===== src/rtl/w10_weight_loader.sv =====
// W10 weight loader: takes a valid/ready stream of hidden-to-output weights and
// writes them to the W10 RAM at addresses 0..DEPTH-1, pulsing done once full.
module w10_weight_loader #(
  parameter int DEPTH = 256,
  parameter int AW    = 8,
  parameter int DW    = 16
) (
  input  logic          clk,
  input  logic          W10wa_rst_n,
  input  logic          start,
  input  logic          abort,
  input  logic          in_valid,
  input  logic [DW-1:0] in_data,
  output logic          in_ready,
  output logic          W10we,
  output logic [AW-1:0] W10wa,
  output logic [DW-1:0] W10wd,
  output logic          busy,
  output logic          done
);

  localparam int CW = $clog2(DEPTH) + 1;

  typedef enum logic [1:0] {
    S_IDLE,
    S_LOAD,
    S_FLUSH,
    S_DONE
  } state_t;

  state_t          r_state;
  logic [CW-1:0]   r_count;
  logic            r_we;
  logic [AW-1:0]   r_wa;
  logic [DW-1:0]   r_wd;
  logic            r_busy;
  logic            r_done;

  logic            w_accept;
  logic            w_last;

  assign in_ready = (r_state == S_LOAD);
  assign w_accept = in_valid & in_ready;
  assign w_last   = (r_count == CW'(DEPTH - 1));

  always_ff @(posedge clk or negedge W10wa_rst_n) begin
    if (!W10wa_rst_n) begin
      r_state <= S_IDLE;
      r_count <= '0;
      r_we    <= 1'b0;
      r_wa    <= '0;
      r_wd    <= '0;
      r_busy  <= 1'b0;
      r_done  <= 1'b0;
    end else begin
      // NOTE: single-cycle pulses default low here and are raised only in the
      // branch that issues them; every state register uses <= so all branches
      // see the pre-edge values.
      r_we   <= 1'b0;
      r_done <= 1'b0;
      case (r_state)
        S_IDLE: begin
          if (start && !abort) begin
            r_state <= S_LOAD;
            r_count <= '0;
            r_busy  <= 1'b1;
          end
        end
        S_LOAD: begin
          if (abort) begin
            // A word handshaken in the abort cycle is deliberately dropped.
            r_state <= S_IDLE;
            r_busy  <= 1'b0;
          end else if (w_accept) begin
            r_we    <= 1'b1;
            r_wa    <= AW'(r_count);
            r_wd    <= in_data;
            r_count <= r_count + CW'(1);
            if (w_last) r_state <= S_FLUSH;
          end
        end
        S_FLUSH: begin
          r_busy <= 1'b0;
          if (abort) begin
            r_state <= S_IDLE;
          end else begin
            r_state <= S_DONE;
            r_done  <= 1'b1;
          end
        end
        S_DONE: begin
          r_state <= S_IDLE;
        end
        default: begin
          r_state <= S_IDLE;
          r_busy  <= 1'b0;
        end
      endcase
    end
  end

  assign W10we = r_we;
  assign W10wa = r_wa;
  assign W10wd = r_wd;
  assign busy  = r_busy;
  assign done  = r_done;

endmodule


===== config.mk =====
export PLATFORM = ihp-sg13g2
export DESIGN_NAME = w10_weight_loader
export DESIGN_NICKNAME = d
export VERILOG_FILES = /design/src/rtl/w10_weight_loader.sv
export SDC_FILE = /design/constraint.sdc
export NUM_CORES = 1
export LEC_CHECK = 0
export ABC_AREA = 1
export BUFFER_PORTS_ARGS = -buffer_cell sg13g2_buf_1
export CAP_MARGIN = 10
export CORE_ASPECT_RATIO = 1.25
export CORE_MARGIN = 24
export CORE_UTILIZATION = 55
export CTS_CLUSTER_DIAMETER = 200
export CTS_CLUSTER_SIZE = 4
export DETAILED_ROUTE_END_ITERATION = 10
export GPL_TIMING_DRIVEN = 0
export HOLD_SLACK_MARGIN = 0.12
export PLACE_DENSITY = 0.87
export RECOVER_POWER = 25
export SYNTH_ARGS = -nofsm -noshare
export SYNTH_HDL_FRONTEND = slang
export SYNTH_SLANG_ARGS = --single-unit

===== constraint.sdc =====
create_clock -name clk -period 1.47 [get_ports clk]
set_clock_uncertainty 0.1 [all_clocks]
set_input_delay 0.3675 -clock clk [delete_from_list [all_inputs] [get_ports clk]]
set_output_delay 0.3675 -clock clk [all_outputs]
set_load 0.05 [all_outputs]

* Word-level counts from Yosys, hierarchy flattened
Index checks and enable logic that the tools add are counted.
Word-level totals: bits in registers 38, bits in latches 0, memory bits (writable) 0, bits in read-only memories 0, bits of input ports 21, output and inout bits 28, word-level logic and storage cells 47, memories kept 0
Operators by class: $add $sub $neg 1, multiply operators 0, divide/modulo/power cells 0, order comparisons 0, eq/ne operators 10, shifts and indexed selects 0, mux-type cells 18, bitwise operators 2, reductions and logical operators 9
Operators by type and width (count):
- $mux W9 | 3
- $pmux W9 S2 | 1
- $mux W2 | 5
- $add A9 B1 Y9 const B | 1
- $eq A9 B8 Y1 const B | 1
- $reduce_and A3 Y1 | 3
- $pmux W2 S4 | 1
- $mux W1 | 7
- $ne A2 B2 Y1 const B | 3
- $ne A3 B2 Y1 const B | 2
- $eq A2 B2 Y1 const B | 2
- $reduce_and A4 Y1 | 1
- $pmux W1 S3 | 1
- $reduce_bool A3 Y1 | 1
- $eq A2 B1 Y1 const B | 1
- $logic_not A2 Y1 | 1
- $ne A2 B1 Y1 const B | 1
- $reduce_bool A2 Y1 | 1
- $and A1 B1 Y1 | 1
- $logic_and A1 B1 Y1 | 1
- $logic_not A1 Y1 | 1
- $not A1 Y1 | 1

* Longest topological paths before layout
Gate-level depths: netlist of the first run.
word-level depth 5, gate-level depth with buffers 9, depth with buffers taken out 9

* Worst setup path after synthesis of the first run
No wires, ideal clock.
path type in2reg, start point input start, end point register r_count[8], library setup time 122 ps, arrival 904 ps, required time 1248 ps, slack 344 ps, stages 9, buffers on the path 0, cells stage by stage inv_1 > nor2_2 > inv_1 > nor3_1 > inv_1 > nand2_2 > inv_2 > o21ai_1 > nand2_1
On the way: longest elaborated chain between the ends 3
RTL lines:
- from (decl) | RTL line 10 | input logic start,
- $logic_and A1 B1 Y1 | RTL line 63 | if (start && !abort) begin
- $ne A2 B2 Y1 (no source line)
- $reduce_and A4 Y1 (no source line)
- to (signal assigned) | RTL line 78 | r_count <= r_count + CW'(1);
- to (decl) | RTL line 32 | logic [CW-1:0] r_count;
No other way between the ends. A chain may end at the register's enable or synchronous reset.

* Final worst setup path of the first run
start point register r_state[1], end point output in_ready
On the way: longest elaborated chain between the ends 1
RTL lines:
- from (decl) | RTL line 31 | state_t r_state;
- from (signal assigned) | RTL line 48 | r_state <= S_IDLE;
- from (signal assigned) | RTL line 64 | r_state <= S_LOAD;
- from (signal assigned) | RTL line 72 | r_state <= S_IDLE;
- $eq A2 B1 Y1 | RTL line 42 | assign in_ready = (r_state == S_LOAD);
- to (decl) | RTL line 14 | output logic in_ready,
No other way between the ends.

==> metrics, run 1 <==
Commonest cells post-synth=dfrbpq_1 (38), inv_1 (21), mux2_1 (18); CP Data Required Time=1000 ps; CTS Buf Count=9; site row count=20; share of cells above drive strength 1=0.100; initial drt markers=63; crit path time final=1350 ps; relative slew slack=0.907; Port Buf Inserts=48; Combinational Power Share=0.329; Metal3 wire len=2.33 mm; max-cap violation count=0; hold crit path type=reg -> reg; largest net degree at the start of global routing=9; core area=4900 um^2; RSZ-0062 raised after global routing=no; Worst Setup Start Kind=register; Seq cells post-synth=38; vias per cell=5.62; CP max-delay cell=dfrbpq_1; post-synthesis cell count=141; first-pass GRT wire length=8.33 mm; die width=113 um; nets=230; Post-CTS Setup Inserts=0; Antenna Violating Nets Remaining=0; vias in the first global route=1260; status=finished, final reports clean; Hold Path End=W10wa[5]$_DFFE_PN0P_; syn_nets=162; leading cell types by total area after synthesis=dfrbpq_1 (64%), mux2_1 (11%), inv_1 (3.9%); Worst path max stage delay=220 ps; gr ovfl total=0; Distinct cells, synth=22; slack of the worst reg-to-reg path=140 ps; Placed Instances=198; Max Freq=0.741 GHz; Pint=2.51 mW; dpl hpwl=4.56 mm; Die H=129 um; Sw Share=0.331; HP Start=W10wa[5]$_DFFE_PN0P_; Max clock buf depth=2; I/O pin count=49; Syn-to-layout area delta=19.1%; final max-slew violation count=0; placer congestion estimate=0.572; warnings from Yosys=1; CTS root buf=buf_4; Switch Pwr=1.24 mW; max-fanout violation count=0; Seq pwr share=0.551; TritonCTS clock tree=done; Clock Latency Late Sink=220 ps; DR WL/cell=26.4 um; pwr dens=1080 nW/um^2; cell taking the most area after synthesis=dfrbpq_1; most common cell in the synthesized netlist=dfrbpq_1; Min Hold Slack=192 ps; crit path cell chain=inv_1 > nand2_2 > inv_1 > buf_1; post-synth top area share=0.641; Worst Path Class, Setup=reg -> out; reg2reg start=r_state[1]$_DFFE_PN0P_; Crit. Startpoint=r_state[1]$_DFFE_PN0P_; DRT Wirelength=5.52 mm; clock sinks=38; Avg Cell Area, Syn=20.6 um^2; register area share after synthesis=0.641; Synth Flop Type=dfrbpq_1; post-route clock period utilization=0.918; n_taps=0; Hold Buf Count CTS=0; drt pass-1 iters=4; Die ar.=14600 um^2; initial antenna violation count=0; H-tree levels=3; vias=1175; critical path arrival=880 ps; total track usage=0.0547; Clk pwr share=0.119; ant diodes=0; reg2reg end=r_count[3]$_DFFE_PN0P_; Metal2 wire length=3.07 mm; Metal4 Routed Length=115 um; Pleak=111 nW; worst r2r path cells=8; CP Capture Type=output port; Post-Syn Area=2900 um^2; Starting Density=0.593; endpoints failing setup=0; most used cell, CP=inv_1; actual slew at the worst max-slew pin=233 ps; Final Hold Fails=0; Finished Layout Cells=209; worst hold stages=2; # DRC=0; PostCTS Resize Cnt=0; Crit Path Max Fanout=5; Max VDD drop=5.08 mV; CTS clk-pin slew, worst paths=40 ps
==> stage by stage <==
step / util / total power, mW / instance area [um^2] / TNS [ps] / setup WS, ps
6_report: 0.706 / 3.75 / 3460 / 0 / 121
5_1_grt: 0.706 / 3.92 / 3460 / 0 / 16.2
4_1_cts: 0.706 / 3.79 / 3460 / 0 / 98.9
3_5_place_dp: 0.677 / 3.35 / 3320 / -15.1 / -15.1
3_3_place_gp: 0.664 / 3.28 / 3250 / -3220 / -90.9
2_1_floorplan: - / 2.99 / 2900 / 0 / 344
==> worst max-delay path: cells and delay by family (launching register included) <==
kind	cells	cell delay, ps
DFF	1	220
buffers and inverters	3	370
and+or+nand+nor	1	80
==> cells in the final DEF, fill, tap and decap left out <==
cell type   n
dfrbpq_1   38
buf_4      11
xnor2_1     1
nand2b_1    1
nand3_1     3
o21ai_1    12
inv_1      24
a21oi_1     8
nor2_2      2
nor3_2      1
a21oi_2     1
buf_1      58
nor2b_2     1
inv_2       1
a22oi_1     1
a21o_1      1
mux2_1     18
nand2_1    11
nor3_1      4
nor2_1      5
nand2_2     4
nand4_1     3
==> sequential cells by signal, indices dropped and copies added (netlist names) <==
| register | flops |
|---|---|
| W10wd | 16 |
| r_count | 9 |
| r_state | 2 |
| W10we | 1 |
| W10wa | 8 |
| busy | 1 |
| done | 1 |
==> area by class of cell <==
cell class	count	area [um^2]
Inverter	23	127
Timing Repair Buffer	57	414
Fill cell	220	1440
Clock inverter	2	10.9
Sequential cell	38	1860
Multi-Input combinational cell	77	876
Clock buffer	9	131
Buffer	3	36.3
==> how the worst max path moves through the flow <==
stage,slack [ps],end,cells past startpoint
2_1_floorplan,340,r_count[8]$_DFFE_PN0P_,9
3_3_place_gp,-90,W10wa[2]$_DFFE_PN0P_,1
3_5_place_dp,-20,r_count[3]$_DFFE_PN0P_,7
4_1_cts,100,in_ready,3
5_1_grt,20,r_count[3]$_DFFE_PN0P_,8
6_report,120,in_ready,4
==> power groups by stage <==
stage	Combinational, mW	Clock, mW	Sequential [mW]
floorplan	0.399	0	2.59
global placement	1.22	0	2.07
detailed placement	1.26	0	2.09
CTS	1.26	0.457	2.08
global route	1.33	0.491	2.11
finish	1.23	0.447	2.07
==> kinds of logic (layout without fill, tap and decap cells) <==
kind of cell / after synthesis / count (layout) / share of synthesized area
muxes: 18 / 18 / 0.113
AOI/OAI and AO/OA: 23 / 23 / 0.0756
DFF: 38 / 38 / 0.641
buffers and inverters: 26 / 94 / 0.0569
xor gates and xnor gates: 1 / 1 / 0.00500
and+or+nand+nor: 35 / 35 / 0.109
==> metal layers <==
layer   global-route usage  part of all wire  vias to the layer above
Metal1                   -                 -                      632
Metal2               0.148              0.56                      524
Metal3              0.0793              0.42                       19
Metal4                   0             0.021                        0
Metal5                   0                 0                        -
Note: power is estimated with default switching activity, not from simulation.
==> inputs of run 2 (changes only) <==
--- a/config.mk
+++ b/config.mk
@@ -5,8 +5,7 @@
 export SDC_FILE = /design/constraint.sdc
 export NUM_CORES = 1
 export LEC_CHECK = 0
-export ABC_AREA = 1
-export BUFFER_PORTS_ARGS = -buffer_cell sg13g2_buf_1
+export BUFFER_PORTS_ARGS = -buffer_cell sg13g2_buf_2
 export CAP_MARGIN = 10
 export CORE_ASPECT_RATIO = 1.25
 export CORE_MARGIN = 24
==> run 2 against run 1 <==
Net effect:
- register-to-register slack got worse by 60 ps
- cell area rose by 3.6%
- highest routed layer unchanged
- synthesized cell count fell by 13%
- area after synthesis is 0.69% higher
==> metrics, run 2 <==
DRT Wirelength=5.90 mm; initial drt markers=98; Final Hold Fails=0; register area share after synthesis=0.637; Crit Path Max Fanout=8; mux share of post-synthesis cell area=0.160; pwr dens=724 nW/um^2; final max-slew violation count=0; Commonest cells post-synth=dfrbpq_1 (38), mux2_1 (18), o21ai_1 (10); Hold Buf Count CTS=0; Starting Density=0.597; post-route clock period utilization=0.945; endpoints failing setup=0; Worst Path Class, Setup=reg -> reg; Sw Share=0.235; H-tree levels=3; reg2reg end=r_count[8]$_DFFE_PN0P_; Tot Pwr=2.59 mW; Synth Flop Type=dfrbpq_1; Max VDD drop=4.33 mV; vias in the first global route=1239; RSZ-0062 raised after global routing=no; worst hold stages=2; number of flip-flops in the largest register=16; status=finished, final reports clean; TritonCTS clock tree=done; Clock Latency Late Sink=220 ps; site row count=20; largest family of logic cells by synthesized area=multiplexers; HP Start=abort; share of cells above drive strength 1=0.380; Seq pwr share=0.632; actual slew at the worst max-slew pin=389 ps; hold crit path type=in -> reg; total track usage=0.0573; Port Buf Inserts=48; Finished Layout Cells=192; relative slew slack=0.845; Syn-to-layout area delta=22.5%; slack of the worst reg-to-reg path=80 ps; CP Data Required Time=1460 ps; vias per cell=6.32; syn_nets=144; reg2reg start=r_state[0]$_DFFE_PN0P_; DR WL/cell=30.7 um; post-synth top area share=0.637; vias=1214; Fillers=194; leading cell types by total area after synthesis=dfrbpq_1 (64%), mux2_1 (11%), mux2_2 (4.8%); critical path arrival=1380 ps; Die H=130 um; first-pass GRT wire length=8.75 mm; initial antenna violation count=0; CTS root buf=buf_4; die width=113 um; ant diodes=0; CP Capture Type=register; I/O pin count=49; max-fanout violation count=0; dpl hpwl=4.67 mm; Clk pwr share=0.172; cell taking the most area after synthesis=dfrbpq_1; Post-Syn Area=2920 um^2; Distinct cells, synth=21; gr ovfl total=0; Avg Cell Area, Syn=23.8 um^2; nets=213; Pleak=112 nW; worst r2r path cells=9; commonest non-fill, non-tap cell in the layout=buf_2; Die ar.=14700 um^2; largest net degree at the start of global routing=9; drt pass-1 iters=4; Switch Pwr=0.610 mW; # DRC=0; CTS clk-pin slew, worst paths=40 ps; xor and xnor fraction of the mapped netlist area=0.00993; placer congestion estimate=0.605; Max Freq=0.720 GHz; Placed Instances=180; most frequent cells in the layout=buf_2 (49), dfrbpq_1 (38), mux2_1 (18); post-synthesis cell count=123; Max clock buf depth=2; Worst Setup Start Kind=register; CTS Buf Count=9; max-cap violation count=0; simple logic cell fraction of the synthesized area=0.104; Combinational Power Share=0.197; Antenna Violating Nets Remaining=0; most common cell in the synthesized netlist=dfrbpq_1; clock sinks=38; Compound-Gate Fraction of Synth Area=0.0466; crit path time final=1390 ps; n_taps=0; Hold Path End=r_state[0]$_DFFE_PN0P_; Pint=1.98 mW; core area=4900 um^2; Seq cells post-synth=38; warnings from Yosys=1
## run 2: cell count changes after synthesis, moves of 6 or more
cell | before | now
nand2_1 | 11 | 2
nand3_1 | 3 | 9
mux2_2 | 0 | 7
inv_1 | 21 | 7
## run 2: final cells by class
type                       count  area [um^2]  area share
sequential                    38         1860       0.520
multi-input combinational     74          934       0.261
timing repair buffer          58          517       0.144
clock buffer                   9          131      0.0365
buffer                         3         70.8      0.0198
inverter                       8         56.2      0.0157
clock inverter                 2         10.9     0.00304
## run 2: worst max path at each step
stage / from / endpoint / slack [ps] / cells after the start
after floorplan: in_valid / r_count[8]$_DFFE_PN0P_ / 280 / 7
final: r_state[0]$_DFFE_PN0P_ / r_count[8]$_DFFE_PN0P_ / 80 / 9
after detailed placement: abort / r_count[8]$_DFFE_PN0P_ / -380 / 10
after global routing: r_state[0]$_DFFE_PN0P_ / r_count[8]$_DFFE_PN0P_ / 9 / 9
after CTS: r_state[0]$_DFFE_PN0P_ / r_count[8]$_DFFE_PN0P_ / 40 / 9
after global placement: abort / r_count[8]$_DFFE_PN0P_ / 120 / 8
## run 2: metal layers
layer | routed length [um] | GRT usage
Metal3 | 2390 | 0.0761
Metal4 | 154 | 0
Metal5 | 0 | 0
Metal2 | 3350 | 0.165
## run 2: metrics by stage
step                      cell area, um^2  hold WS [ps]  TNS [ps]  worst slack [ps]  utilization
final                                3580           214         0              80.9        0.731
after global routing                 3580           213         0              8.90        0.731
after CTS                            3580           210         0              42.0        0.730
after detailed placement             3420           204     -4010              -383        0.699
after global placement               3360           191         0               123        0.686
after floorplan                      2920           189         0               277            -
## run 2: worst max-delay path: stages, from the launching register on
cell      delay, ps
dfrbpq_1        210
and2_2          150
nand2_2          70
buf_8            80
buf_2           150
inv_8            50
buf_8            70
buf_4           120
mux2_1          180
o21ai_1          80
## run 2: power by group through the flow
| stage | sequential (mW) | clock [mW] | combinational [mW] |
|---|---|---|---|
| global route | 1.65 | 0.488 | 0.537 |
| floorplan | 1.87 | 0 | 0.109 |
| detailed placement | 1.65 | 0 | 0.514 |
| global placement | 1.64 | 0 | 0.501 |
| finish | 1.64 | 0.445 | 0.510 |
| CTS | 1.64 | 0.452 | 0.519 |
## run 2: repair_timing
action / in CTS / in global routing
endpoints found under the setup margin: 13 / 1
pin swaps: 1 / 0
setup buffers: 1 / 0
resized for setup: 2 / 2
## run 2: kinds of logic after synthesis
family / after synthesis
flip-flops: 38
AND/OR/NAND/NOR: 32
multiplexers: 25
AO/OA/AOI/OAI: 15
buffers and inverters: 11
XOR/XNOR: 2
==> inputs of run 3 (changes only) <==
--- a/config.mk
+++ b/config.mk
@@ -5,6 +5,7 @@
 export SDC_FILE = /design/constraint.sdc
 export NUM_CORES = 1
 export LEC_CHECK = 0
+export ABC_AREA = 1
 export BUFFER_PORTS_ARGS = -buffer_cell sg13g2_buf_2
 export CAP_MARGIN = 10
 export CORE_ASPECT_RATIO = 1.25
@@ -14,7 +15,7 @@
 export CTS_CLUSTER_SIZE = 4
 export DETAILED_ROUTE_END_ITERATION = 10
 export GPL_TIMING_DRIVEN = 0
-export HOLD_SLACK_MARGIN = 0.12
+export HOLD_SLACK_MARGIN = 0.02
 export PLACE_DENSITY = 0.87
 export RECOVER_POWER = 25
 export SYNTH_ARGS = -nofsm -noshare
==> run 3 against run 2 <==
Net effect:
- die area decreased by 0.41%
- fmax increased by 6.9%
- critical path depth decreased by 1
- via count decreased by 0.66%
- sequential power increased by 26%
- cell area decreased by 1.1%
- routed wire length decreased by 2.5%
==> metrics, run 3 (synthesis gave the netlist of run 1 again) <==
Max VDD drop=5.85 mV; Pleak=110 nW; pwr dens=1090 nW/um^2; Finished Layout Cells=209; vias in the first global route=1271; gr ovfl total=0; largest net degree at the start of global routing=9; Metal2 usage=0.153; DR WL/cell=27.5 um; Min Hold Slack=194 ps; worst hold stages=2; max-fanout violation count=0; drt pass-1 iters=4; Metal4 GRT Util=0; number of flip-flops in the largest register=16; initial drt markers=62; I/O pin count=49; hold crit path type=reg -> reg; busiest grt layer=Metal2; max-cap violation count=0; post-route clock period utilization=0.884; status=finished, final reports clean; Clock Latency Late Sink=220 ps; worst r2r path cells=8; ant diodes=0; CTS root buf=buf_4; Port Buf Inserts=48; CP Data Required Time=1480 ps; relative slew slack=0.906; commonest non-fill, non-tap cell in the layout=buf_2; routing usage on Metal3=0.0808; dpl hpwl=4.58 mm; Fillers=205; first-pass GRT wire length=8.51 mm; Max clock buf depth=2; core area=4900 um^2; crit path time final=1300 ps; Worst Path Class, Setup=reg -> reg; n_taps=0; site row count=20; share of cells above drive strength 1=0.330; Crit Path Max Fanout=8; CTS Buf Count=9; setup TNS=0 ps; RSZ-0062 raised after global routing=no; Max Freq=0.770 GHz; actual slew at the worst max-slew pin=235 ps; Placed Instances=198; CP Capture Type=register; most frequent cells in the layout=buf_2 (48), dfrbpq_1 (38), inv_1 (24); Antenna Violating Nets Remaining=0; DRT Wirelength=5.75 mm; placer congestion estimate=0.571; Finished Cell Area=3540 um^2; vias=1206; TritonCTS clock tree=done; Post-CTS Setup Inserts=0; Syn-to-layout area delta=22.1%; initial antenna violation count=0; Placed Area=3400 um^2; # DRC=0; nets=230; Die ar.=14600 um^2; die width=113 um; total track usage=0.0563; slack of the worst reg-to-reg path=170 ps; CTS clk-pin slew, worst paths=40 ps; final max-slew violation count=0; critical path arrival=1310 ps; H-tree levels=3; endpoints failing setup=0; vias per cell=5.77; Tot Pwr=3.86 mW; clock sinks=38; Die H=129 um; Hold Buf Count CTS=0; Starting Density=0.593; Worst Setup Start Kind=register; PostCTS Resize Cnt=0; Final Hold Fails=0
run 3: changes by cell type in the layout (fill, tap and decap cells not counted), sizes merged, moves of 2 or more:
cell,previous run,this run
inv,10,25
nand2,3,15
nor3,1,5
xor2,2,0
or3,2,0
o21ai,10,12
a21oi,5,9
nand4,5,3
nand3,9,3
mux2,25,18
run 3: path summary, 6_finish.rpt:
check / start / endpoint
worst min register to register: W10wa[4]$_DFFE_PN0P_ / W10wa[4]$_DFFE_PN0P_
worst max register to register: r_state[1]$_DFFE_PN0P_ / r_count[3]$_DFFE_PN0P_
min in group asynchronous: W10wa_rst_n / W10wd[8]$_DFFE_PN0P_
max in group asynchronous: W10wa_rst_n / W10wa[2]$_DFFE_PN0P_
worst min-delay path: W10wa[4]$_DFFE_PN0P_ / W10wa[4]$_DFFE_PN0P_
worst max-delay path: r_state[1]$_DFFE_PN0P_ / r_count[3]$_DFFE_PN0P_
run 3: layout make-up:
type,count,area (um^2),share of cell area
Multi-Input combinational cell,77,876,0.247
Buffer,3,36.3,0.0102
Clock buffer,9,131,0.0369
Inverter,23,127,0.0358
Sequential cell,38,1860,0.525
Clock inverter,2,10.9,0.00307
Timing Repair Buffer,57,501,0.141
run 3: metrics by stage:
stage               worst slack, ps   util
floorplan                       344      -
finish                          171  0.723
global placement                143  0.681
detailed placement            -3.39  0.695
CTS                             117  0.724
global route                   44.5  0.723
run 3: metal layers:
layer	up-vias	wire (um)
Metal5	-	0
Metal4	0	41
Metal1	634	-
Metal3	10	2440
Metal2	562	3270
run 3: where the power goes:
part           internal (mW)  switching [mW]  total (mW)
Clock                  0.228           0.230       0.459
Combinational          0.435           0.889        1.32
Sequential              1.93           0.147        2.07
Total                   2.59            1.27        3.86
run 3: worst max-delay path: stages (launching register included):
cell	delay, ps
dfrbpq_1	230
inv_1	70
nand2_2	80
nor2_2	80
nand2_2	130
buf_4	120
buf_2	140
o21ai_1	160
o21ai_1	80
